The PDK used here is IHP SG13G2 with a modified .lib file: the timing, capacitance and power values were changed, while the .lef, .gds and wire RC files are unchanged. All results below are for the modified .lib, and differ from what the original PDK gives.

[src/rtl/pipeline_ifp_stage.sv]
// Instruction Fetch Prepare stage: owns the PC, selects the ROM or DRAM fetch
// channel, and runs a two-state DRAM read handshake with a timeout watchdog.
module pipeline_ifp_stage #(
  parameter logic [63:0] RESET_PC  = 64'h0,
  parameter logic [63:0] DRAM_BASE = 64'h8000_0000,
  parameter int unsigned TIMEOUT   = 255
) (
  input  logic        clk,
  input  logic        reset,
  input  logic        stall,
  input  logic        redirect_valid,
  input  logic [63:0] redirect_pc,
  input  logic        dram_data_ready,
  output logic [63:0] pc_IFP,
  output logic        if_channel_sel,
  output logic [63:0] rom_addr,
  output logic        dram_rd_en,
  output logic [63:0] dram_addr,
  output logic        fetch_fault
);

  // DRAM handshake: dram_rd_en is a level request held for the whole WAIT
  // state with dram_addr stable; a word is consumed on the single edge where
  // the stage is in WAIT, dram_data_ready=1, stall=0 and redirect_valid=0.
  // The memory keeps dram_data_ready high once valid while the request holds.
  typedef enum logic {IDLE = 1'b0, WAIT = 1'b1} state_t;

  localparam logic [7:0] TIMEOUT_CNT = 8'(TIMEOUT);

  state_t      state_q, state_d;
  logic [63:0] pc_q, pc_d;
  logic [7:0]  cnt_q, cnt_d;
  logic        fault_q, fault_d;
  logic        dram_sel;
  logic [63:0] pc_inc;
  logic [7:0]  cnt_inc;

  assign dram_sel = (pc_q >= DRAM_BASE);
  assign pc_inc   = pc_q + 64'd4;
  assign cnt_inc  = (cnt_q == 8'hFF) ? cnt_q : cnt_q + 8'd1;

  always_ff @(posedge clk or posedge reset) begin
    if (reset) begin
      state_q <= IDLE;
      pc_q    <= RESET_PC;
      cnt_q   <= 8'd0;
      fault_q <= 1'b0;
    end else begin
      state_q <= state_d;
      pc_q    <= pc_d;
      cnt_q   <= cnt_d;
      fault_q <= fault_d;
    end
  end

  always_comb begin
    state_d = state_q;
    pc_d    = pc_q;
    cnt_d   = cnt_q;
    fault_d = fault_q;
    if (redirect_valid) begin
      pc_d    = redirect_pc & ~64'd3;
      state_d = IDLE;
      cnt_d   = 8'd0;
      fault_d = 1'b0;
    end else if (stall) begin
      // A stalled WAIT still ages toward the timeout, even with data ready.
      if (state_q == WAIT) begin
        cnt_d   = cnt_inc;
        fault_d = fault_q | (cnt_inc == TIMEOUT_CNT);
      end
    end else begin
      case (state_q)
        IDLE: begin
          if (dram_sel) begin
            state_d = WAIT;
            cnt_d   = 8'd0;
          end else begin
            pc_d = pc_inc;
          end
        end
        WAIT: begin
          if (dram_data_ready) begin
            pc_d    = pc_inc;
            state_d = IDLE;
            cnt_d   = 8'd0;
          end else begin
            cnt_d   = cnt_inc;
            fault_d = fault_q | (cnt_inc == TIMEOUT_CNT);
          end
        end
        default: state_d = IDLE;
      endcase
    end
  end

  always_comb begin
    pc_IFP         = pc_q;
    rom_addr       = pc_q;
    dram_addr      = pc_q;
    if_channel_sel = dram_sel;
    dram_rd_en     = (state_q == WAIT);
    fetch_fault    = fault_q;
  end

endmodule
[config.mk]
export PLATFORM = ihp-sg13g2
export DESIGN_NAME = pipeline_ifp_stage
export DESIGN_NICKNAME = d
export VERILOG_FILES = /design/src/rtl/pipeline_ifp_stage.sv
export SDC_FILE = /design/constraint.sdc
export NUM_CORES = 1
export LEC_CHECK = 0
export ABC_CLOCK_PERIOD_IN_PS = 1900
export BUFFER_PORTS_ARGS = -buffer_cell sg13g2_buf_1
export CORE_ASPECT_RATIO = 0.9
export CORE_MARGIN = 22
export CORE_UTILIZATION = 46
export CTS_CLUSTER_DIAMETER = 120
export CTS_CLUSTER_SIZE = 8
export DETAILED_ROUTE_END_ITERATION = 12
export LIB_FILES = /design/modified/sg13g2_stdcell_typ_1p20V_25C.lib
export PLACE_DENSITY = 0.8
export SETUP_SLACK_MARGIN = 0.3
export SLEW_MARGIN = 20
export SYNTH_ARGS = -nofsm -noshare
export SYNTH_HDL_FRONTEND = slang
export SYNTH_SLANG_ARGS = --single-unit
[constraint.sdc]
create_clock -name clk -period 1.9 [get_ports clk]
set_clock_uncertainty 0.15 [all_clocks]
set_input_delay 0.285 -clock clk [delete_from_list [all_inputs] [get_ports clk]]
set_output_delay 0.285 -clock clk [all_outputs]
set_load 0.01 [all_outputs]
[ihp-sg13g2_excerpts/config.mk]
# From ihp-sg13g2/config.mk (excerpt)
# The design's config.mk overrides what is set with ?=.
export DONT_USE_CELLS += \
sg13g2_lgcp_1 \
sg13g2_sighold \
sg13g2_slgcp_1 \
sg13g2_dfrbp_2
export IO_PLACER_V ?= Metal2
export IO_PLACER_H ?= Metal3
export CORE_MARGIN ?= 17.5
export PLACE_DENSITY ?= 0.65
export MIN_ROUTING_LAYER    ?= Metal2
export MAX_ROUTING_LAYER    ?= Metal5
[ihp-sg13g2_excerpts/tech.lef]
# From ihp-sg13g2/lef/sg13g2_tech.lef (excerpt)
LAYER Metal1
  TYPE ROUTING ;
  DIRECTION HORIZONTAL ;
  PITCH 0.42 ;
  WIDTH 0.16 ;
END Metal1
LAYER Metal2
  TYPE ROUTING ;
  DIRECTION VERTICAL ;
  PITCH 0.48 ;
  WIDTH 0.20 ;
END Metal2
LAYER Metal3
  TYPE ROUTING ;
  DIRECTION HORIZONTAL ;
  PITCH 0.42 ;
  WIDTH 0.20 ;
END Metal3
LAYER Metal4
  TYPE ROUTING ;
  DIRECTION VERTICAL ;
  PITCH 0.48 ;
  WIDTH 0.20 ;
END Metal4
LAYER Metal5
  TYPE ROUTING ;
  DIRECTION HORIZONTAL ;
  PITCH 0.42 ;
  WIDTH 0.20 ;
END Metal5
# From ihp-sg13g2/lef/sg13g2_stdcell.lef (excerpt)
SITE CoreSite
  CLASS CORE ;
  SIZE 0.48 BY 3.78 ;
END CoreSite
[ihp-sg13g2_excerpts/setRC.tcl]
# From ihp-sg13g2/setRC.tcl (excerpt)
# Resistance in kohm and capacitance in pF, per um of wire. Final timing uses extracted values instead.
set_layer_rc -layer Metal2 -resistance 2.53519E-03 -capacitance 1.69121E-04
set_layer_rc -layer Metal3 -resistance 1.54329E-03 -capacitance 1.82832E-04
set_layer_rc -layer Metal4 -resistance 6.31424E-04 -capacitance 1.66454E-04
set_layer_rc -layer Metal5 -resistance 6.84051E-04 -capacitance 8.57431E-05
set_wire_rc -signal -resistance 2.07259E-03 -capacitance 1.73072E-04
set_wire_rc -clock -resistance 2.48603E-03 -capacitance 1.44812E-04
[ihp-sg13g2_excerpts/modified/cells.lib]
/* modified .lib (not the original values) */
/* An excerpt, not the whole library; the values are the modified ones that the flow read. Cells:
   for some kinds of gate, the type with the most total area after synthesis (run 1). Some cells of
   the worst setup path after synthesis (run 1) are included. Some of that path's arcs have their
   delay table, with only the index points near the path's slews and loads. The other tables are
   samples, cut to their first index points. Other cells, attributes and tables are omitted. */
/* /design/modified/sg13g2_stdcell_typ_1p20V_25C.lib (modified) */
library (sg13g2_stdcell_typ_1p20V_25C) {
  delay_model : table_lookup;
  capacitive_load_unit (1,pf);
  leakage_power_unit : "1pW";
  time_unit : "1ns";
  voltage_unit : "1V";
  input_threshold_pct_fall : 50;
  input_threshold_pct_rise : 50;
  nom_voltage : 1.2;
  output_threshold_pct_fall : 50;
  output_threshold_pct_rise : 50;
  slew_lower_threshold_pct_fall : 20;
  slew_lower_threshold_pct_rise : 20;
  slew_upper_threshold_pct_fall : 80;
  slew_upper_threshold_pct_rise : 80;
  power_lut_template (POWER_7x7ds1) {
    variable_1 : input_transition_time;
    variable_2 : total_output_net_capacitance;
  }
  lu_table_template (TIMING_DELAY_7x7ds1) {
    variable_1 : input_net_transition;
    variable_2 : total_output_net_capacitance;
  }
  power_lut_template (passive_POWER_7x1ds1) {
    variable_1 : input_transition_time;
  }
  cell (sg13g2_a21oi_1) {
    area : 9.072;
    cell_leakage_power : 222.085;
    pin (Y) {
      direction : "output";
      function : "!((A1*A2)+B1)";
      max_capacitance : 0.3;
      timing () {
        related_pin : "A1";
        timing_sense : negative_unate;
        timing_type : combinational;
        cell_rise (TIMING_DELAY_7x7ds1) {
          index_1 ("0.0186, 0.0966, 0.174");
          index_2 ("0.001, 0.0234, 0.039");
          values ( \
            "0.0253315, 0.0964996, 0.145117", \
            "0.0392298, 0.114027, 0.162874", \
            "0.0468378, 0.128764, 0.178232" \
          );
        }
      }
    }
    pin (A1) {
      direction : "input";
      capacitance : 0.00455102;
    }
    pin (A2) {
      direction : "input";
      capacitance : 0.00460473;
    }
    pin (B1) {
      direction : "input";
      capacitance : 0.00434622;
    }
  }
  cell (sg13g2_and4_1) {
    area : 14.5152;
    cell_leakage_power : 331.162;
    pin (X) {
      direction : "output";
      function : "(A*B*C*D)";
      max_capacitance : 0.3;
      timing () {
        related_pin : "C";
        timing_sense : positive_unate;
        timing_type : combinational;
        cell_rise (TIMING_DELAY_7x7ds1) {
          index_1 ("0.174, 0.3294, 0.6408");
          index_2 ("0.001, 0.0234, 0.039");
          values ( \
            "0.189272, 0.275617, 0.322091", \
            "0.223922, 0.313488, 0.360321", \
            "0.275601, 0.370779, 0.418336" \
          );
        }
      }
    }
    pin (A) {
      direction : "input";
      capacitance : 0.00248826;
    }
    pin (B) {
      direction : "input";
      capacitance : 0.00262058;
    }
    pin (C) {
      direction : "input";
      capacitance : 0.00261575;
    }
    pin (D) {
      direction : "input";
      capacitance : 0.00262411;
    }
  }
  cell (sg13g2_buf_1) {
    area : 7.2576;
    cell_leakage_power : 115.833;
    pin (X) {
      direction : "output";
      function : "A";
      max_capacitance : 0.3;
      internal_power () {
        related_pin : "A";
        rise_power (POWER_7x7ds1) {
          index_1 ("0.0186, 0.0966");
          index_2 ("0.001, 0.0234");
          values ( \
            "0.00377152, 0.00404212", \
            "0.00359241, 0.00381421" \
          );
        }
      }
    }
    pin (A) {
      direction : "input";
      capacitance : 0.0026708;
    }
  }
  cell (sg13g2_buf_8) {
    area : 23.5872;
    pin (X) {
      direction : "output";
      function : "A";
      max_capacitance : 2.4;
      timing () {
        related_pin : "A";
        timing_sense : positive_unate;
        timing_type : combinational;
        cell_rise (TIMING_DELAY_7x7ds1) {
          index_1 ("0.0966, 0.174, 0.3294");
          index_2 ("0.001, 0.1872");
          values ( \
            "0.0843107, 0.150926", \
            "0.106448, 0.17483", \
            "0.13846, 0.210858" \
          );
        }
      }
    }
    pin (A) {
      direction : "input";
      capacitance : 0.0101076;
    }
  }
  cell (sg13g2_dfrbpq_1) {
    area : 48.9888;
    cell_leakage_power : 939.349;
    pin (Q) {
      direction : "output";
      function : "IQ";
      max_capacitance : 0.3;
      timing () {
        related_pin : "CLK";
        timing_sense : non_unate;
        timing_type : rising_edge;
        cell_rise (TIMING_DELAY_7x7ds1) {
          index_1 ("0.0186, 0.0966");
          index_2 ("0.0234, 0.039");
          values ( \
            "0.230418, 0.275467", \
            "0.27009, 0.315259" \
          );
        }
      }
    }
    pin (CLK) {
      direction : "input";
      capacitance : 0.00384986;
      internal_power () {
        rise_power (passive_POWER_7x1ds1) {
          index_1 ("0.0186, 0.0966");
          values ( \
            "0.00950025, 0.00916803" \
          );
        }
      }
    }
    pin (D) {
      direction : "input";
      capacitance : 0.00197327;
    }
    pin (RESET_B) {
      direction : "input";
      capacitance : 0.00707046;
    }
    ff (IQ,IQN) {
      clear : "RESET_B'";
      clocked_on : "CLK";
      next_state : "D";
    }
  }
  cell (sg13g2_inv_1) {
    area : 5.4432;
    cell_leakage_power : 102.695;
    pin (Y) {
      direction : "output";
      function : "!(A)";
      max_capacitance : 0.3;
      timing () {
        related_pin : "A";
        timing_sense : negative_unate;
        timing_type : combinational;
        cell_rise (TIMING_DELAY_7x7ds1) {
          index_1 ("0.0186, 0.0966");
          index_2 ("0.001, 0.0234, 0.039");
          values ( \
            "0.0146009, 0.0602768, 0.0909773", \
            "0.0282817, 0.0904391, 0.122363" \
          );
        }
      }
    }
    pin (A) {
      direction : "input";
      capacitance : 0.00364166;
    }
  }
  cell (sg13g2_mux2_1) {
    area : 18.144;
    cell_leakage_power : 330.094;
    pin (X) {
      direction : "output";
      function : "(!S*A0)+(S*A1)";
      max_capacitance : 0.3;
      timing () {
        related_pin : "A1";
        timing_sense : positive_unate;
        timing_type : combinational;
        cell_fall (TIMING_DELAY_7x7ds1) {
          index_1 ("0.0186, 0.0966, 0.174");
          index_2 ("0.001, 0.0234, 0.039");
          values ( \
            "0.089234, 0.158027, 0.192542", \
            "0.118381, 0.188082, 0.222777", \
            "0.140483, 0.212139, 0.247087" \
          );
        }
      }
    }
    pin (A0) {
      direction : "input";
      capacitance : 0.00300299;
    }
    pin (A1) {
      direction : "input";
      capacitance : 0.00311538;
    }
    pin (S) {
      direction : "input";
      capacitance : 0.00545433;
    }
  }
  cell (sg13g2_nand3_1) {
    area : 9.072;
    cell_leakage_power : 122.931;
    pin (Y) {
      direction : "output";
      function : "!(A*B*C)";
      max_capacitance : 0.3;
    }
    pin (A) {
      direction : "input";
      capacitance : 0.00282217;
    }
    pin (B) {
      direction : "input";
      capacitance : 0.0029493;
    }
    pin (C) {
      direction : "input";
      capacitance : 0.00291959;
    }
  }
  cell (sg13g2_nand4_1) {
    area : 10.8864;
    pin (Y) {
      direction : "output";
      function : "!(A*B*C*D)";
      max_capacitance : 0.3;
      timing () {
        related_pin : "A";
        timing_sense : negative_unate;
        timing_type : combinational;
        cell_fall (TIMING_DELAY_7x7ds1) {
          index_1 ("0.0186, 0.0966");
          index_2 ("0.001, 0.0234");
          values ( \
            "0.0525708, 0.217313", \
            "0.0766211, 0.247941" \
          );
        }
      }
    }
    pin (A) {
      direction : "input";
      capacitance : 0.00281361;
    }
    pin (B) {
      direction : "input";
      capacitance : 0.00295013;
    }
    pin (C) {
      direction : "input";
      capacitance : 0.00296849;
    }
    pin (D) {
      direction : "input";
      capacitance : 0.00293935;
    }
  }
  cell (sg13g2_nor4_1) {
    area : 10.8864;
    cell_leakage_power : 103.752;
    pin (Y) {
      direction : "output";
      function : "!(A+B+C+D)";
      max_capacitance : 0.3;
    }
    pin (A) {
      direction : "input";
      capacitance : 0.00352436;
    }
    pin (B) {
      direction : "input";
      capacitance : 0.00354354;
    }
    pin (C) {
      direction : "input";
      capacitance : 0.00350735;
    }
    pin (D) {
      direction : "input";
      capacitance : 0.00334246;
    }
  }
  cell (sg13g2_nor4_2) {
    area : 21.7728;
    pin (Y) {
      direction : "output";
      function : "!(A+B+C+D)";
      max_capacitance : 0.6;
      timing () {
        related_pin : "C";
        timing_sense : negative_unate;
        timing_type : combinational;
        cell_rise (TIMING_DELAY_7x7ds1) {
          index_1 ("0.0186, 0.0966");
          index_2 ("0.001, 0.0468");
          values ( \
            "0.0731917, 0.293205", \
            "0.092132, 0.314103" \
          );
        }
      }
    }
    pin (A) {
      direction : "input";
      capacitance : 0.00679548;
    }
    pin (B) {
      direction : "input";
      capacitance : 0.00674625;
    }
    pin (C) {
      direction : "input";
      capacitance : 0.00669303;
    }
    pin (D) {
      direction : "input";
      capacitance : 0.00653008;
    }
  }
  cell (sg13g2_o21ai_1) {
    area : 9.072;
    cell_leakage_power : 174.763;
    pin (Y) {
      direction : "output";
      function : "!((A1+A2)*B1)";
      max_capacitance : 0.3;
      timing () {
        related_pin : "A2";
        timing_sense : negative_unate;
        timing_type : combinational;
        cell_fall (TIMING_DELAY_7x7ds1) {
          index_1 ("0.0186, 0.0966, 0.174");
          index_2 ("0.001, 0.0234");
          values ( \
            "0.0243799, 0.0828773", \
            "0.0387907, 0.104619", \
            "0.0466682, 0.122544" \
          );
        }
      }
      internal_power () {
        related_pin : "B1";
        rise_power (POWER_7x7ds1) {
          index_1 ("0.0186, 0.0966, 0.174");
          index_2 ("0.001, 0.0234");
          values ( \
            "0.00141543, 0.00184466", \
            "0.00128725, 0.0016474", \
            "0.00141118, 0.0015265" \
          );
        }
      }
    }
    pin (A1) {
      direction : "input";
      capacitance : 0.00407958;
    }
    pin (A2) {
      direction : "input";
      capacitance : 0.00404213;
    }
    pin (B1) {
      direction : "input";
      capacitance : 0.00388365;
    }
  }
  cell (sg13g2_or4_1) {
    area : 14.5152;
    cell_leakage_power : 209.744;
    pin (X) {
      direction : "output";
      function : "(A+B+C+D)";
      max_capacitance : 0.3;
      timing () {
        related_pin : "A";
        timing_sense : positive_unate;
        timing_type : combinational;
        cell_fall (TIMING_DELAY_7x7ds1) {
          index_1 ("0.0186, 0.0966");
          index_2 ("0.001, 0.0234");
          values ( \
            "0.169556, 0.248696", \
            "0.193384, 0.272505" \
          );
        }
      }
    }
    pin (A) {
      direction : "input";
      capacitance : 0.00261373;
    }
    pin (B) {
      direction : "input";
      capacitance : 0.00252212;
    }
    pin (C) {
      direction : "input";
      capacitance : 0.00248903;
    }
    pin (D) {
      direction : "input";
      capacitance : 0.00240611;
    }
  }
  cell (sg13g2_tielo) {
    area : 7.2576;
    cell_leakage_power : 101.234;
    pin (L_LO) {
      direction : "output";
      function : "0";
    }
  }
  cell (sg13g2_xnor2_1) {
    area : 14.5152;
    cell_leakage_power : 313.575;
    pin (Y) {
      direction : "output";
      function : "!(A^B)";
      max_capacitance : 0.3;
      timing () {
        related_pin : "A";
        timing_sense : non_unate;
        timing_type : combinational;
        cell_rise (TIMING_DELAY_7x7ds1) {
          index_1 ("0.0186, 0.0966, 0.174");
          index_2 ("0.001, 0.0234");
          values ( \
            "0.0331816, 0.113713", \
            "0.0499821, 0.133336", \
            "0.0604188, 0.150284" \
          );
        }
      }
    }
    pin (A) {
      direction : "input";
      capacitance : 0.00640884;
    }
    pin (B) {
      direction : "input";
      capacitance : 0.00580067;
    }
  }
}
Results with the modified .lib:
Cells and area after synthesis (run 1), for the excerpt's cell types
{"cell": "dfrbpq_1", "count": 72, "area_um2": 3527.2}
{"cell": "buf_1", "count": 166, "area_um2": 1204.8}
{"cell": "o21ai_1", "count": 74, "area_um2": 671.3}
{"cell": "nand3_1", "count": 49, "area_um2": 444.5}
{"cell": "nor4_1", "count": 35, "area_um2": 381.0}
{"cell": "a21oi_1", "count": 41, "area_um2": 372.0}
{"cell": "nand4_1", "count": 31, "area_um2": 337.5}
{"cell": "inv_1", "count": 34, "area_um2": 185.1}
{"cell": "and4_1", "count": 11, "area_um2": 159.7}
{"cell": "or4_1", "count": 10, "area_um2": 145.2}
{"cell": "mux2_1", "count": 6, "area_um2": 108.9}
{"cell": "nor4_2", "count": 5, "area_um2": 108.9}
{"cell": "buf_8", "count": 2, "area_um2": 47.2}
{"cell": "xnor2_1", "count": 2, "area_um2": 29.0}
{"cell": "tielo", "count": 1, "area_um2": 7.3}
{"cell": "other types (19)", "count": 250, "area_um2": 2288.8}
{"cell": "total", "count": 789, "area_um2": 10018.2}

Slew, load and delay along the worst setup path after synthesis (run 1)
No wires, ideal clock.
{"block": "synth_launch", "path_kind": "register -> register", "launch_clock_arrival_ns": 0.0000}
{"cell": "dfrbpq_1", "arc": "CLK->Q", "edges": "rise->rise", "input_transition_ns": 0.0000, "fanout": 4, "load_pF": 0.0257, "cell_delay_ns": 0.2276}
{"cell": "buf_8", "arc": "A->X", "edges": "rise->rise", "input_transition_ns": 0.1168, "fanout": 8, "load_pF": 0.0253, "cell_delay_ns": 0.0988}
{"cell": "nand4_1", "arc": "A->Y", "edges": "rise->fall", "input_transition_ns": 0.0275, "fanout": 1, "load_pF": 0.0030, "cell_delay_ns": 0.0704}
{"cell": "buf_2", "arc": "A->X", "edges": "fall->fall", "input_transition_ns": 0.0797, "fanout": 6, "load_pF": 0.0260, "cell_delay_ns": 0.1113}
{"cell": "or4_1", "arc": "A->X", "edges": "fall->fall", "input_transition_ns": 0.0479, "fanout": 1, "load_pF": 0.0026, "cell_delay_ns": 0.1843}
{"cell": "buf_1", "arc": "A->X", "edges": "fall->fall", "input_transition_ns": 0.0384, "fanout": 4, "load_pF": 0.0160, "cell_delay_ns": 0.0884}
{"cell": "nor4_2", "arc": "C->Y", "edges": "fall->rise", "input_transition_ns": 0.0526, "fanout": 6, "load_pF": 0.0220, "cell_delay_ns": 0.1828}
{"cell": "and4_1", "arc": "C->X", "edges": "rise->rise", "input_transition_ns": 0.1954, "fanout": 1, "load_pF": 0.0043, "cell_delay_ns": 0.2067}
{"cell": "o21ai_1", "arc": "A2->Y", "edges": "rise->fall", "input_transition_ns": 0.0468, "fanout": 1, "load_pF": 0.0031, "cell_delay_ns": 0.0352}
{"cell": "mux2_1", "arc": "A1->X", "edges": "fall->fall", "input_transition_ns": 0.0256, "fanout": 1, "load_pF": 0.0020, "cell_delay_ns": 0.0949}
{"block": "synth_capture", "t_arrival_ns": 1.3004, "required_ns": 1.6238, "slack_ns": 0.3235}

Results with the modified .lib:
==> results.txt, run 1 <==
The run finished, with violations left. The final reports fail on max-fanout violations. The flow inserted 0 tap cells. The later pin in the worst-skew pair is clocked with a latency of 0.28 ns. The worst-path cell with the longest stage delay was sg13g2_dfrbpq_1. The arrival time at the worst endpoint was 1.67 ns; the final period demand of the worst path was 1.66 ns. The tools report the number of warnings reported in the yosys synthesis log as 1.

Type of the setup path with the least slack: flip-flop to flip-flop. Setup repair after global routing could not meet its margin everywhere. The tree is rooted in a sg13g2_buf_8.

At the pin with the least slew margin, the transition time is 0.279 ns. The logs give 264 for the top-level port count and 0 for the number of antenna violations at the first check in global routing. The longest clock path from root to sink contains 2 buffers. Average via count per standard cell: 5.96. The clock-pin slew of the registers on the worst-case setup and hold paths was 0.03 ns; the count of standard-cell rows was 36. For the count of nets after finishing, the log shows 1131. The repair_antennas step left the layout with diodes totalling 0.

The first global-routing pass estimated 43.0 mm of wire. The synthesized netlist contains 34 unique library cells. The width of the chip came out at 200 um.

The area growth from synthesis to layout is 29.2%. Floorplan die area: 0.0367 sq mm. VDD sags by at most 7.75 mV. The logs give 47.5% for the effective utilization at floorplan and 4 for the number of search-and-repair iterations in the first detailed-routing pass. In this design, the critical path's most frequently occurring cell is sg13g2_nand3_1. The analysis attributes to cell leakage a power of 942 nW. Headroom to the max-slew limit came out at 88.9%. The post-placement worst setup slack was 0.116 ns; the maximum level of the CTS H-tree was 4.

The max-fanout violation count was 1. The worst hold path belongs to the class input pin to flip-flop. Adding up every negative setup slack in the final design gives 0 ns. The number of global-route vias before repair was 6065. In the routed design, unresolved DRC markers number 0.

Data on the critical path is required at its endpoint by 1.91 ns. Buffering stage count on the worst path with inverters included: 2. Across the run, the number of max-cap violations was 0.

Summed over all instances, the cell type with the most area after synthesis is sg13g2_dfrbpq_1. The run gives 17 as the total CTS buffers. The count of antenna-violating nets left after detailed routing was 0.

The family with the most delay on the worst path was simple AND/OR/NAND/NOR gates. After layout, the worst path uses 87.3% of the clock period. The all-layer global routing usage came out at 10.3%. The congestion estimate from routability-driven global placement came to 0.610. Pin count of the biggest net entering global routing: 17. For this block, the initial DRC count from the detailed router was 409.

The HPWL after detailed placement is 23.7 mm. Synthesis inferred 72 register bits. For this block, the routed nets add up to 30.1 mm of wire. For the synthesized instance count, the log shows 789. Setup violations remaining at the end of the flow were counted as 0. TritonCTS built the clock tree. For this run, the slowest stage of the critical path takes 0.27 ns. Along the worst path, the maximum fanout reaches 8. The worst path meets setup with 0.241 ns of slack. Total power divided by cell area: 382 mW/mm^2. The most used flip-flop cell after synthesis is sg13g2_dfrbpq_1. A synthesized cell averages 12.7 sq um. In this run the standard cell core region covers 0.0211 sq mm. Die extent in y: 184 um. STA classifies the critical path endpoint as a flip-flop. The run gives 0 as the total count of hold-check failures in the final report.

The sequential area share after synthesis is 35.2%. The critical path goes through nand3_1 > buf_1 > nor4_2 > buf_2 > nand4_1 > nand2b_2 > or4_1 > nand3_1. In this run the cell area of the synthesized design comes to 0.0100 sq mm. The share of cells above drive strength 1 was 8.90%; the total overflow reported by the global router was 0. The count of clock tree sinks is 72, and the count of input and output buffers is 255.

The final-report max-slew violation count came out at 0. The worst setup path is launched from a flip-flop. Yosys attributes the largest share of cell area to sg13g2_dfrbpq_1 35%, sg13g2_buf_1 12%, sg13g2_o21ai_1 6.7%. Area share of the largest cell type after synthesis: 35.2%.

The detailed router placed 6364 vias in this run. Dividing the detail-routed wire length by the instance count gives 28.2 um. The peak clock frequency supported by timing was 0.603 GHz.
-- cell usage after synthesis, types with 7 or more instances --
master             n
sg13g2_a21o_1      8
sg13g2_a21oi_1    41
sg13g2_a22oi_1    25
sg13g2_and2_1     10
sg13g2_and3_1      7
sg13g2_and4_1     11
sg13g2_buf_1     166
sg13g2_buf_2      15
sg13g2_dfrbpq_1   72
sg13g2_inv_1      34
sg13g2_nand2_1    42
sg13g2_nand2b_1   27
sg13g2_nand3_1    49
sg13g2_nand4_1    31
sg13g2_nor2_1     49
sg13g2_nor2b_1    10
sg13g2_nor3_1     26
sg13g2_nor4_1     35
sg13g2_o21ai_1    74
sg13g2_or2_1      11
sg13g2_or4_1      10
-- where the power goes --
part           switching (mW)  internal, mW
Clock                   0.647         0.844
Combinational           0.908         0.383
Sequential              0.169          2.00
-- worst paths after layout --
check | startpoint | end | slack, ns | cells after the start
max reg2reg | dram_addr[25] | dram_addr[49] | 0.24 | 8
min | redirect_pc[4] | dram_addr[4] | 0.01 | 3
min reg2reg | cnt_q[4] | cnt_q[4] | 0.11 | 2
max in group asynchronous | reset | dram_addr[26] | 1.02 | 5
min in group asynchronous | reset | dram_addr[4] | 0.08 | 2
max | dram_addr[25] | dram_addr[49] | 0.24 | 8
-- state kept, by name (all words and copies together) (netlist names) --
signal,cells
dram_addr,62
dram_rd_en,1
cnt_q,8
fetch_fault,1
-- stage by stage --
step / util, % / std cells / instance area [sq um] / hold slack (ns) / power, mW
after global placement: 54.3 / 991 / 11400 / 0.0993 / 3.36
after global routing: 61.4 / 1068 / 12900 / 0.00230 / 5.17
after detailed placement: 54.3 / 991 / 11400 / 0.105 / 3.39
after floorplan: - / 794 / 10100 / 0.0928 / 2.93
after CTS: 59.5 / 1043 / 12600 / 0.00105 / 4.91
final: 61.4 / 1068 / 12900 / 0.0142 / 4.95
-- tightest hold or removal path, cell delays in order --
cell and delay [ns]:
sg13g2_buf_1 0.05, sg13g2_a21oi_1 0.05, sg13g2_o21ai_1 0.03
-- logic make-up after synthesis --
| kind of cell | share of synthesized area [%] |
|---|---|
| AND/OR/NAND/NOR | 31.9 |
| buffers and inverters | 16.1 |
| AO/OA/AOI/OAI | 15.0 |
| flip-flops | 35.2 |
| multiplexers | 1.09 |
| XOR/XNOR | 0.580 |
| other | 0.0724 |
-- area by class of cell --
cell class              instances  area, sq um
tie cells                       6         43.5
clock inverters                 8         43.5
repair buffers                435         3370
fillers                      1180         8150
clock buffers                  17          749
inverters                      34          189
flip-flops and latches         72         3560
multi-input cells             496         5000
-- what timing repair did --
action	CTS	global route
endpoints found under the setup margin	54	55
resized for setup	11	42
endpoints found under the hold margin	7	1
setup buffers	20	24
pin swaps	17	16
hold buffers	7	1
-- cells in the final DEF (no fill, tap or decap), drive strengths merged, types with 5 or more instances in the layout --
cell         instances
nand3               49
buf                444
or3                  5
nor3                26
and4                11
nor2b               10
and2                10
a221oi               5
o21ai               74
nor4                40
mux2                 6
a21oi               42
and3                 7
nor2                51
or4                 10
nand2b              27
dlygate4sd3          8
dfrbpq              72
or2                 11
nand2               43
a22oi               25
tielo                6
a21o                 8
nand4               31
inv                 42
-- routing by layer --
metal | up-vias | global-route usage, % | wire length (um) | part of all wire, %
Metal3 | 249 | 16.3 | 13400 | 45
Metal4 | 6 | 0.256 | 1390 | 4.6
Metal2 | 2844 | 25.7 | 15200 | 51
Metal1 | 3265 | - | - | -
Metal5 | - | 0.0192 | 49 | 0.16
Power figures use the tool's default switching activity.
==> run 2: changes to the inputs <==
CORE_MARGIN = 25   (was 22)
PLACE_DENSITY = 0.84   (was 0.8)
Results with the modified .lib:
==> results.txt, run 2 (same netlist as run 1, synthesis figures left out) <==
The flow ran to the end, but the final reports show violations. Violations in the final reports: max-fanout violations (unchanged). The total CTS buffers was 17 (unchanged); the max-capacitance violation count was 0 (unchanged). Floorplan die area: 0.0391 sq mm (was 0.0367 sq mm). The layout overhead on the synthesized area was 31.0% (was 29.2%).

The tools report the peak clock frequency supported by timing as 0.616 GHz (was 0.603 GHz). The logs give 553 (was 409) for the initial DRC count and 5.01 mW (was 4.95 mW) for the total power. The total power divided by cell area was 382 mW/mm^2 (about the same). The number of antenna violations at the first check in global routing was 0 (unchanged).

The depth of the most critical reg-to-reg path came out at 8 (unchanged). The global-route wire length before repair was 45.8 mm (was 43.0 mm). The post-detailed-route wirelength per cell is 29.4 um (was 28.2 um). For the switching power of the nets, the log shows 1.76 mW (was 1.72 mW).

The tools report the terminus of the critical flop-to-flop path as dram_addr[49] (unchanged). The clock-pin slew of the registers on the worst-case setup and hold paths works out to 0.03 ns (about the same). Aggregate routed wire length: 31.8 mm (was 30.1 mm).

The logs give 42.8% (was 43.8%) for the register share of total power and 0.609 (was 0.610) for the routability congestion estimate from global placement. Setup repair after global routing could not meet its margin everywhere. The part of the total power dissipated in the clock network is 30.0% (was 30.1%), and the Metal4 layer usage reported by global route is 0.0786% (was 0.256%). The number of global-route vias before repair was 6321 (was 6065); the internal power component was 3.25 mW (was 3.22 mW). The termination of the worst setup path is dram_addr[49] (unchanged). The maximum buffer depth of the clock tree was 2 (unchanged).

The logs give 47.5% (unchanged) for the effective utilization at floorplan and 0 (unchanged) for the remaining design rule violation count. TritonCTS built the clock tree. Metal3 layer usage reported by global route: 16.6% (was 16.3%). Half-perimeter wire length after detailed placement: 25.0 mm (was 23.7 mm). The number of failing setup endpoints in the final timing report is 0 (unchanged). Average via count per standard cell: 6.17 (was 5.96). The tools report the top-level port count as 264 (unchanged).

The count of clock tree sinks was 72 (unchanged). The run gives 932 nW (was 942 nW) as the static leakage power. The register-to-register path setup slack is 0.28 ns (was 0.24 ns), and the final period demand of the worst path is 1.62 ns (was 1.66 ns). Share of cells above drive strength 1: 10.9% (was 8.90%). The tools report the worst setup path startpoint as dram_addr[31] (was dram_addr[25]). The accumulated negative setup slack came out at 0 ns (unchanged). The portion of the clock cycle consumed by the worst path in the final layout was 85.4% (was 87.3%); the number of tap cells inserted was 0 (unchanged). Total overflow reported by the global router: 0 (unchanged).

Path type of the worst min-delay path: input pin to flip-flop (unchanged). The element type at the critical path end was a flip-flop (unchanged). The via count of the routed design was 6671 (was 6364). The data required time at the worst endpoint came out at 1.91 ns (about the same). The number of fill cells was 1147 (was 1180); the share of total power consumed by net switching was 35.1% (was 34.8%).

The element type at the critical path start is a flip-flop (unchanged). The run gives 0.28 ns (about the same) as the insertion delay of the later-clocked pin in the worst-skew pair. The tools report the cell chosen for the clock root as sg13g2_buf_8 (unchanged). The logs give 0 (unchanged) for the total count of hold-check failures in the final report and 0 (unchanged) for the antenna diode count.

The logs give 1 (unchanged) for the max-fanout violation count and 5 (was 4) for the number of search-and-repair iterations in the first detailed-routing pass. The maximum level of the CTS H-tree is 4 (unchanged), and the arrival time at the worst endpoint is 1.63 ns (was 1.67 ns). Commonest non-fill, non-tap cell in the layout: sg13g2_buf_1 (unchanged). The run gives 0 (unchanged) as the count of antenna-violating nets left after detailed routing.

Most used routing layer in global routing: Metal2 (unchanged). The final-report max-slew violation count was 0 (unchanged). Type of the setup path with the least slack: flip-flop to flip-flop (unchanged). Leading cell types in the layout, fill and taps excluded: 393 x sg13g2_buf_1, 74 x sg13g2_o21ai_1, 49 x sg13g2_nand3_1, 48 x sg13g2_nor2_1, 48 x sg13g2_dfrbpq_1 (was 395 x sg13g2_buf_1, 74 x sg13g2_o21ai_1, 53 x sg13g2_dfrbpq_1, 49 x sg13g2_nor2_1, 49 x sg13g2_nand3_1). The tools report the startpoint of the most critical hold path as redirect_pc[55] (was redirect_pc[4]). The area inside the core boundary is 0.0211 sq mm (unchanged), and the share of power burned in combinational logic is 27.2% (was 26.1%). The logs give 25.2% (was 25.7%) for the Metal2 track demand over resource in global routing and 36 (unchanged) for the count of standard-cell rows. The count of nets after finishing was 1145 (was 1131). The all-layer global routing usage is 10.2% (was 10.3%), and the width of the chip is 206 um (was 200 um).

The count of input and output buffers was 255 (unchanged); the number of flip-flops in the largest register was 62 (unchanged). Peak ir drop on the vdd network: 19.5 mV (was 7.75 mV). Peak fanout along the critical path: 5 (was 8). Startpoint of the worst-slack reg-to-reg timing path: dram_addr[31] (was dram_addr[25]). The remaining max-slew budget at the tightest pin is 88.5% (was 88.9%). The slew at the pin with the worst max-slew slack is 0.288 ns (was 0.279 ns), and the cell area after layout is 0.0131 sq mm (was 0.0129 sq mm). Die extent in y: 190 um (was 184 um). The cell area after placement was 0.0114 sq mm (about the same); the pin count of the biggest net entering global routing was 17 (unchanged).
## run 2: changes by cell type in the layout (fill, tap and decap cells not counted), sizes merged
cell / previous run / this run
dlygate4sd3: 8 / 9
buf: 444 / 457
## run 2: worst min path at each step
stage	endpoint	slack, ns	cells after the start
floorplan	cnt_q[4]	0.09	2
global placement	cnt_q[4]	0.10	2
detailed placement	cnt_q[4]	0.10	2
CTS	dram_addr[27]	0.0005	3
global route	dram_addr[55]	-0.0004	3
finish	dram_addr[55]	0.01	3
## run 2: worst max-delay path: stages, from the launching register on
cell	delay, ns
sg13g2_dfrbpq_2	0.23
sg13g2_buf_8	0.09
sg13g2_nand4_1	0.20
sg13g2_nor4_2	0.16
sg13g2_buf_2	0.12
sg13g2_nand4_1	0.16
sg13g2_nand2b_2	0.16
sg13g2_or4_1	0.18
sg13g2_nand3_1	0.05
## run 2: area by class of cell
cell class / count / area [sq um] / share of cell area (%)
multi-input combinational: 496 / 5000 / 38.1
sequential: 72 / 3570 / 27.2
timing repair buffer: 449 / 3520 / 26.8
clock buffer: 17 / 749 / 5.71
inverter: 34 / 189 / 1.44
clock inverter: 8 / 43.5 / 0.332
tie: 6 / 43.5 / 0.332
## run 2: layer usage
layer   vias to the layer above  wire [um]  part of all wire (%)
Metal5                        -         10                 0.031
Metal4                        4       2040                   6.4
Metal3                      346      14200                    45
Metal2                     3037      15600                    49
Metal1                     3284          -                     -
## run 2: power groups by stage
stage	registers (mW)	logic [mW]	clock network (mW)
4_1_cts	2.13	1.31	1.51
2_1_floorplan	2.24	0.689	0
3_5_place_dp	2.14	1.27	0
6_report	2.14	1.36	1.50
5_1_grt	2.16	1.51	1.58
3_3_place_gp	2.13	1.24	0
## run 2: timing repair
item,CTS,global route
pin swaps,16,20
endpoints found under the hold margin,7,2
gates resized for setup,17,59
setup buffers,25,34
hold buffers,7,2
endpoints found under the setup margin,52,51
## run 2: through the flow
| step | hold WS, ns | util (%) | setup WS [ns] | instances |
|---|---|---|---|---|
| global placement | 0.101 | 54.1 | 0.199 | 989 |
| finish | 0.0127 | 62.2 | 0.278 | 1082 |
| global route | -0.000368 | 62.2 | 0.206 | 1082 |
| detailed placement | 0.102 | 54.1 | 0.139 | 989 |
| CTS | 0.000486 | 59.7 | 0.271 | 1046 |
| floorplan | 0.0928 | - | 0.323 | 794 |
==> run 3: changes to the inputs <==
CELL_PAD_IN_SITES_DETAIL_PLACEMENT = 1   (was unset)
CELL_PAD_IN_SITES_GLOBAL_PLACEMENT = 1   (was unset)
CORE_UTILIZATION = 33   (was 46)
PLACE_DENSITY = 0.83   (was 0.84)
REMOVE_ABC_BUFFERS = 1   (was unset)
SKIP_CTS_REPAIR_TIMING = 1   (was unset)
Results with the modified .lib:
==> results.txt, run 3 (same netlist as run 1, synthesis figures left out) <==
The effective utilization at floorplan was 33.7% (was 47.5%). The total count of hold-check failures in the final report is 0 (unchanged). The peak clock frequency supported by timing was 0.615 GHz (was 0.616 GHz); the number of global-route vias before repair was 6460 (was 6321). The count of placed standard cells in the final layout, fillers left out was 1072 (was 1082); the total overflow reported by the global router was 0 (unchanged). The half-perimeter wire length after detailed placement is 28.2 mm (was 25.0 mm). Share of total power consumed by net switching: 35.9% (was 35.1%).

The number of antenna violations at the first check in global routing came out at 0 (unchanged). The all-layer global routing usage is 8.85% (was 10.2%), and the routability congestion estimate from global placement is 0.612 (was 0.609). Leading cell types in the layout, fill and taps excluded: 377 x sg13g2_buf_1, 74 x sg13g2_o21ai_1, 52 x sg13g2_dfrbpq_1, 49 x sg13g2_nand3_1, 48 x sg13g2_nor2_1 (was 393 x sg13g2_buf_1, 74 x sg13g2_o21ai_1, 49 x sg13g2_nand3_1, 48 x sg13g2_nor2_1, 48 x sg13g2_dfrbpq_1). The peak fanout along the critical path is 6 (was 5). The number of tap cells inserted was 0 (unchanged). The share of cells above drive strength 1 works out to 11.1% (was 10.9%). Switching power of the nets: 1.81 mW (was 1.76 mW). The run gives 2259 (was 1147) as the number of fill cells. The die extent in y was 215 um (was 190 um); the count of nets after finishing was 1135 (was 1145).

The run gives 0.274 ns (was 0.278 ns) as the post-route worst setup slack. The tools report the antenna diode count as 0 (unchanged). The tools report the max-fanout violation count as 1 (unchanged). The element type at the critical path start was a flip-flop (unchanged). The arrival time at the worst endpoint is 1.64 ns (was 1.63 ns), and the average via count per standard cell is 6.17 (about the same). The insertion delay of the later-clocked pin in the worst-skew pair was 0.29 ns (was 0.28 ns); the global-route wire length before repair was 50.1 mm (was 45.8 mm). Portion of the clock cycle consumed by the worst path in the final layout: 85.6% (was 85.4%). The run gives 264 (unchanged) as the top-level port count.

The cell chosen for the clock root is sg13g2_buf_8 (unchanged). Number of failing setup endpoints in the final timing report: 0 (unchanged). Element type at the critical path end: a flip-flop (unchanged). The total power divided by cell area was 387 mW/mm^2 (was 382 mW/mm^2); the post-placement cell count was 989 (unchanged). Violations in the final reports: max-fanout violations (unchanged). The path type of the worst min-delay path is input pin to flip-flop (unchanged). The tools report the internal power component as 3.23 mW (was 3.25 mW). Layout overhead on the synthesized area: 30.3% (was 31.0%).

The run gives 5.31 mV (was 19.5 mV) as the peak ir drop on the vdd network. The via count of the routed design is 6611 (was 6671). The commonest non-fill, non-tap cell in the layout is sg13g2_buf_1 (unchanged). The maximum buffer depth of the clock tree was 2 (unchanged). The maximum level of the CTS H-tree came out at 4 (unchanged). The logs give 27.6% (was 27.2%) for the share of power burned in combinational logic and 87.1% (was 88.5%) for the remaining max-slew budget at the tightest pin. The run finished, with violations left.

The count of antenna-violating nets left after detailed routing is 0 (unchanged), and the aggregate routed wire length is 36.1 mm (was 31.8 mm). The remaining design rule violation count was 0 (unchanged); the count of standard-cell rows was 43 (was 36). The run gives 0.0297 sq mm (was 0.0211 sq mm) as the area inside the core boundary. The final period demand of the worst path was 1.63 ns (was 1.62 ns); the floorplan die area was 0.0503 sq mm (was 0.0391 sq mm). Final-report max-slew violation count: 0 (unchanged). The tools report the count of clock tree sinks as 72 (unchanged).

The total CTS buffers is 17 (unchanged), and the clock-pin slew of the registers on the worst-case setup and hold paths is 0.03 ns (about the same). Count of input and output buffers: 255 (unchanged). For the pin count of the biggest net entering global routing, the log shows 17 (unchanged).

The post-detailed-route wirelength per cell was 33.7 um (was 29.4 um). The run gives 30.0% (about the same) as the part of the total power dissipated in the clock network. Setup repair after global routing could not meet its margin everywhere. The type of the setup path with the least slack is flip-flop to flip-flop (unchanged). For the data required time at the worst endpoint, the log shows 1.91 ns (about the same).

The width of the chip came out at 234 um (was 206 um). The register share of total power came out at 42.4% (was 42.8%). The tools report the post-placement worst setup slack as 0.114 ns (was 0.139 ns). The number of flip-flops in the largest register came out at 62 (unchanged). TritonCTS built the clock tree. The number of search-and-repair iterations in the first detailed-routing pass came out at 4 (was 5). The static leakage power is 1660 nW (was 932 nW), and the max-capacitance violation count is 0 (unchanged).

The initial DRC count is 404 (was 553), and the slew at the pin with the worst max-slew slack is 0.324 ns (was 0.288 ns).
run 3: cell types whose count changed in the layout (fill, tap and decap cells not counted), moves of 3 or more:
cell and change:
sg13g2_dfrbpq_2 -4, sg13g2_buf_1 -16, sg13g2_dfrbpq_1 +4, sg13g2_buf_2 +6
sg13g2_nand2_1 +3, sg13g2_nand2_2 -3
run 3: per-stage QoR:
stage	utilization (%)	TNS [ns]	hold slack [ns]	cell area, sq um	total power [mW]
finish	43.9	0	0.0121	13100	5.05
global route	43.9	0	-0.00122	13100	5.29
CTS	41.1	0	-0.0256	12200	4.97
detailed placement	38.5	0	0.104	11400	3.44
global placement	38.5	0	0.102	11400	3.39
floorplan	-	-4.52	0.0928	8620	2.76
run 3: final timing paths:
path                       cells after the start       startpoint  slack, ns             to
setup / recovery                               8    dram_addr[29]       0.27  dram_addr[49]
hold / removal                                 3  redirect_pc[27]       0.01  dram_addr[27]
setup reg to reg                               8    dram_addr[29]       0.27  dram_addr[49]
hold reg to reg                                2         cnt_q[4]       0.11       cnt_q[4]
max in group asynchronous                      4            reset       0.99   dram_addr[2]
min in group asynchronous                      2            reset       0.11  dram_addr[11]
run 3: layer usage:
layer,routed length [um],share of wire [%],global-route usage [%],vias to the layer above
Metal1,-,-,-,3268
Metal2,18800,52,21.9,3154
Metal3,16100,44,14.3,189
Metal4,1290,3.6,0.106,0
Metal5,0,0,0,-
run 3: critical path, cell delays in order, from the launching register on:
cell	delay, ns
sg13g2_dfrbpq_2	0.21
sg13g2_nand4_1	0.13
sg13g2_buf_2	0.13
sg13g2_nor4_2	0.19
sg13g2_buf_1	0.13
sg13g2_nand4_1	0.18
sg13g2_nand2b_2	0.17
sg13g2_or4_1	0.17
sg13g2_nand3_1	0.04
run 3: layout make-up:
type,count,area (sq um),share of cell area [%]
multi-input cells,496,5010,38.4
flip-flops and latches,72,3560,27.3
repair buffers,439,3460,26.5
clock buffers,17,749,5.74
inverters,34,187,1.43
clock inverters,8,43.5,0.334
tie cells,6,43.5,0.334
run 3: power by group through the flow:
| stage | combinational (mW) | clock, mW | sequential (mW) |
|---|---|---|---|
| global placement | 1.27 | 0 | 2.13 |
| CTS | 1.32 | 1.53 | 2.13 |
| detailed placement | 1.31 | 0 | 2.14 |
| finish | 1.40 | 1.51 | 2.14 |
| global route | 1.54 | 1.59 | 2.16 |
| floorplan | 0.386 | 0 | 2.38 |
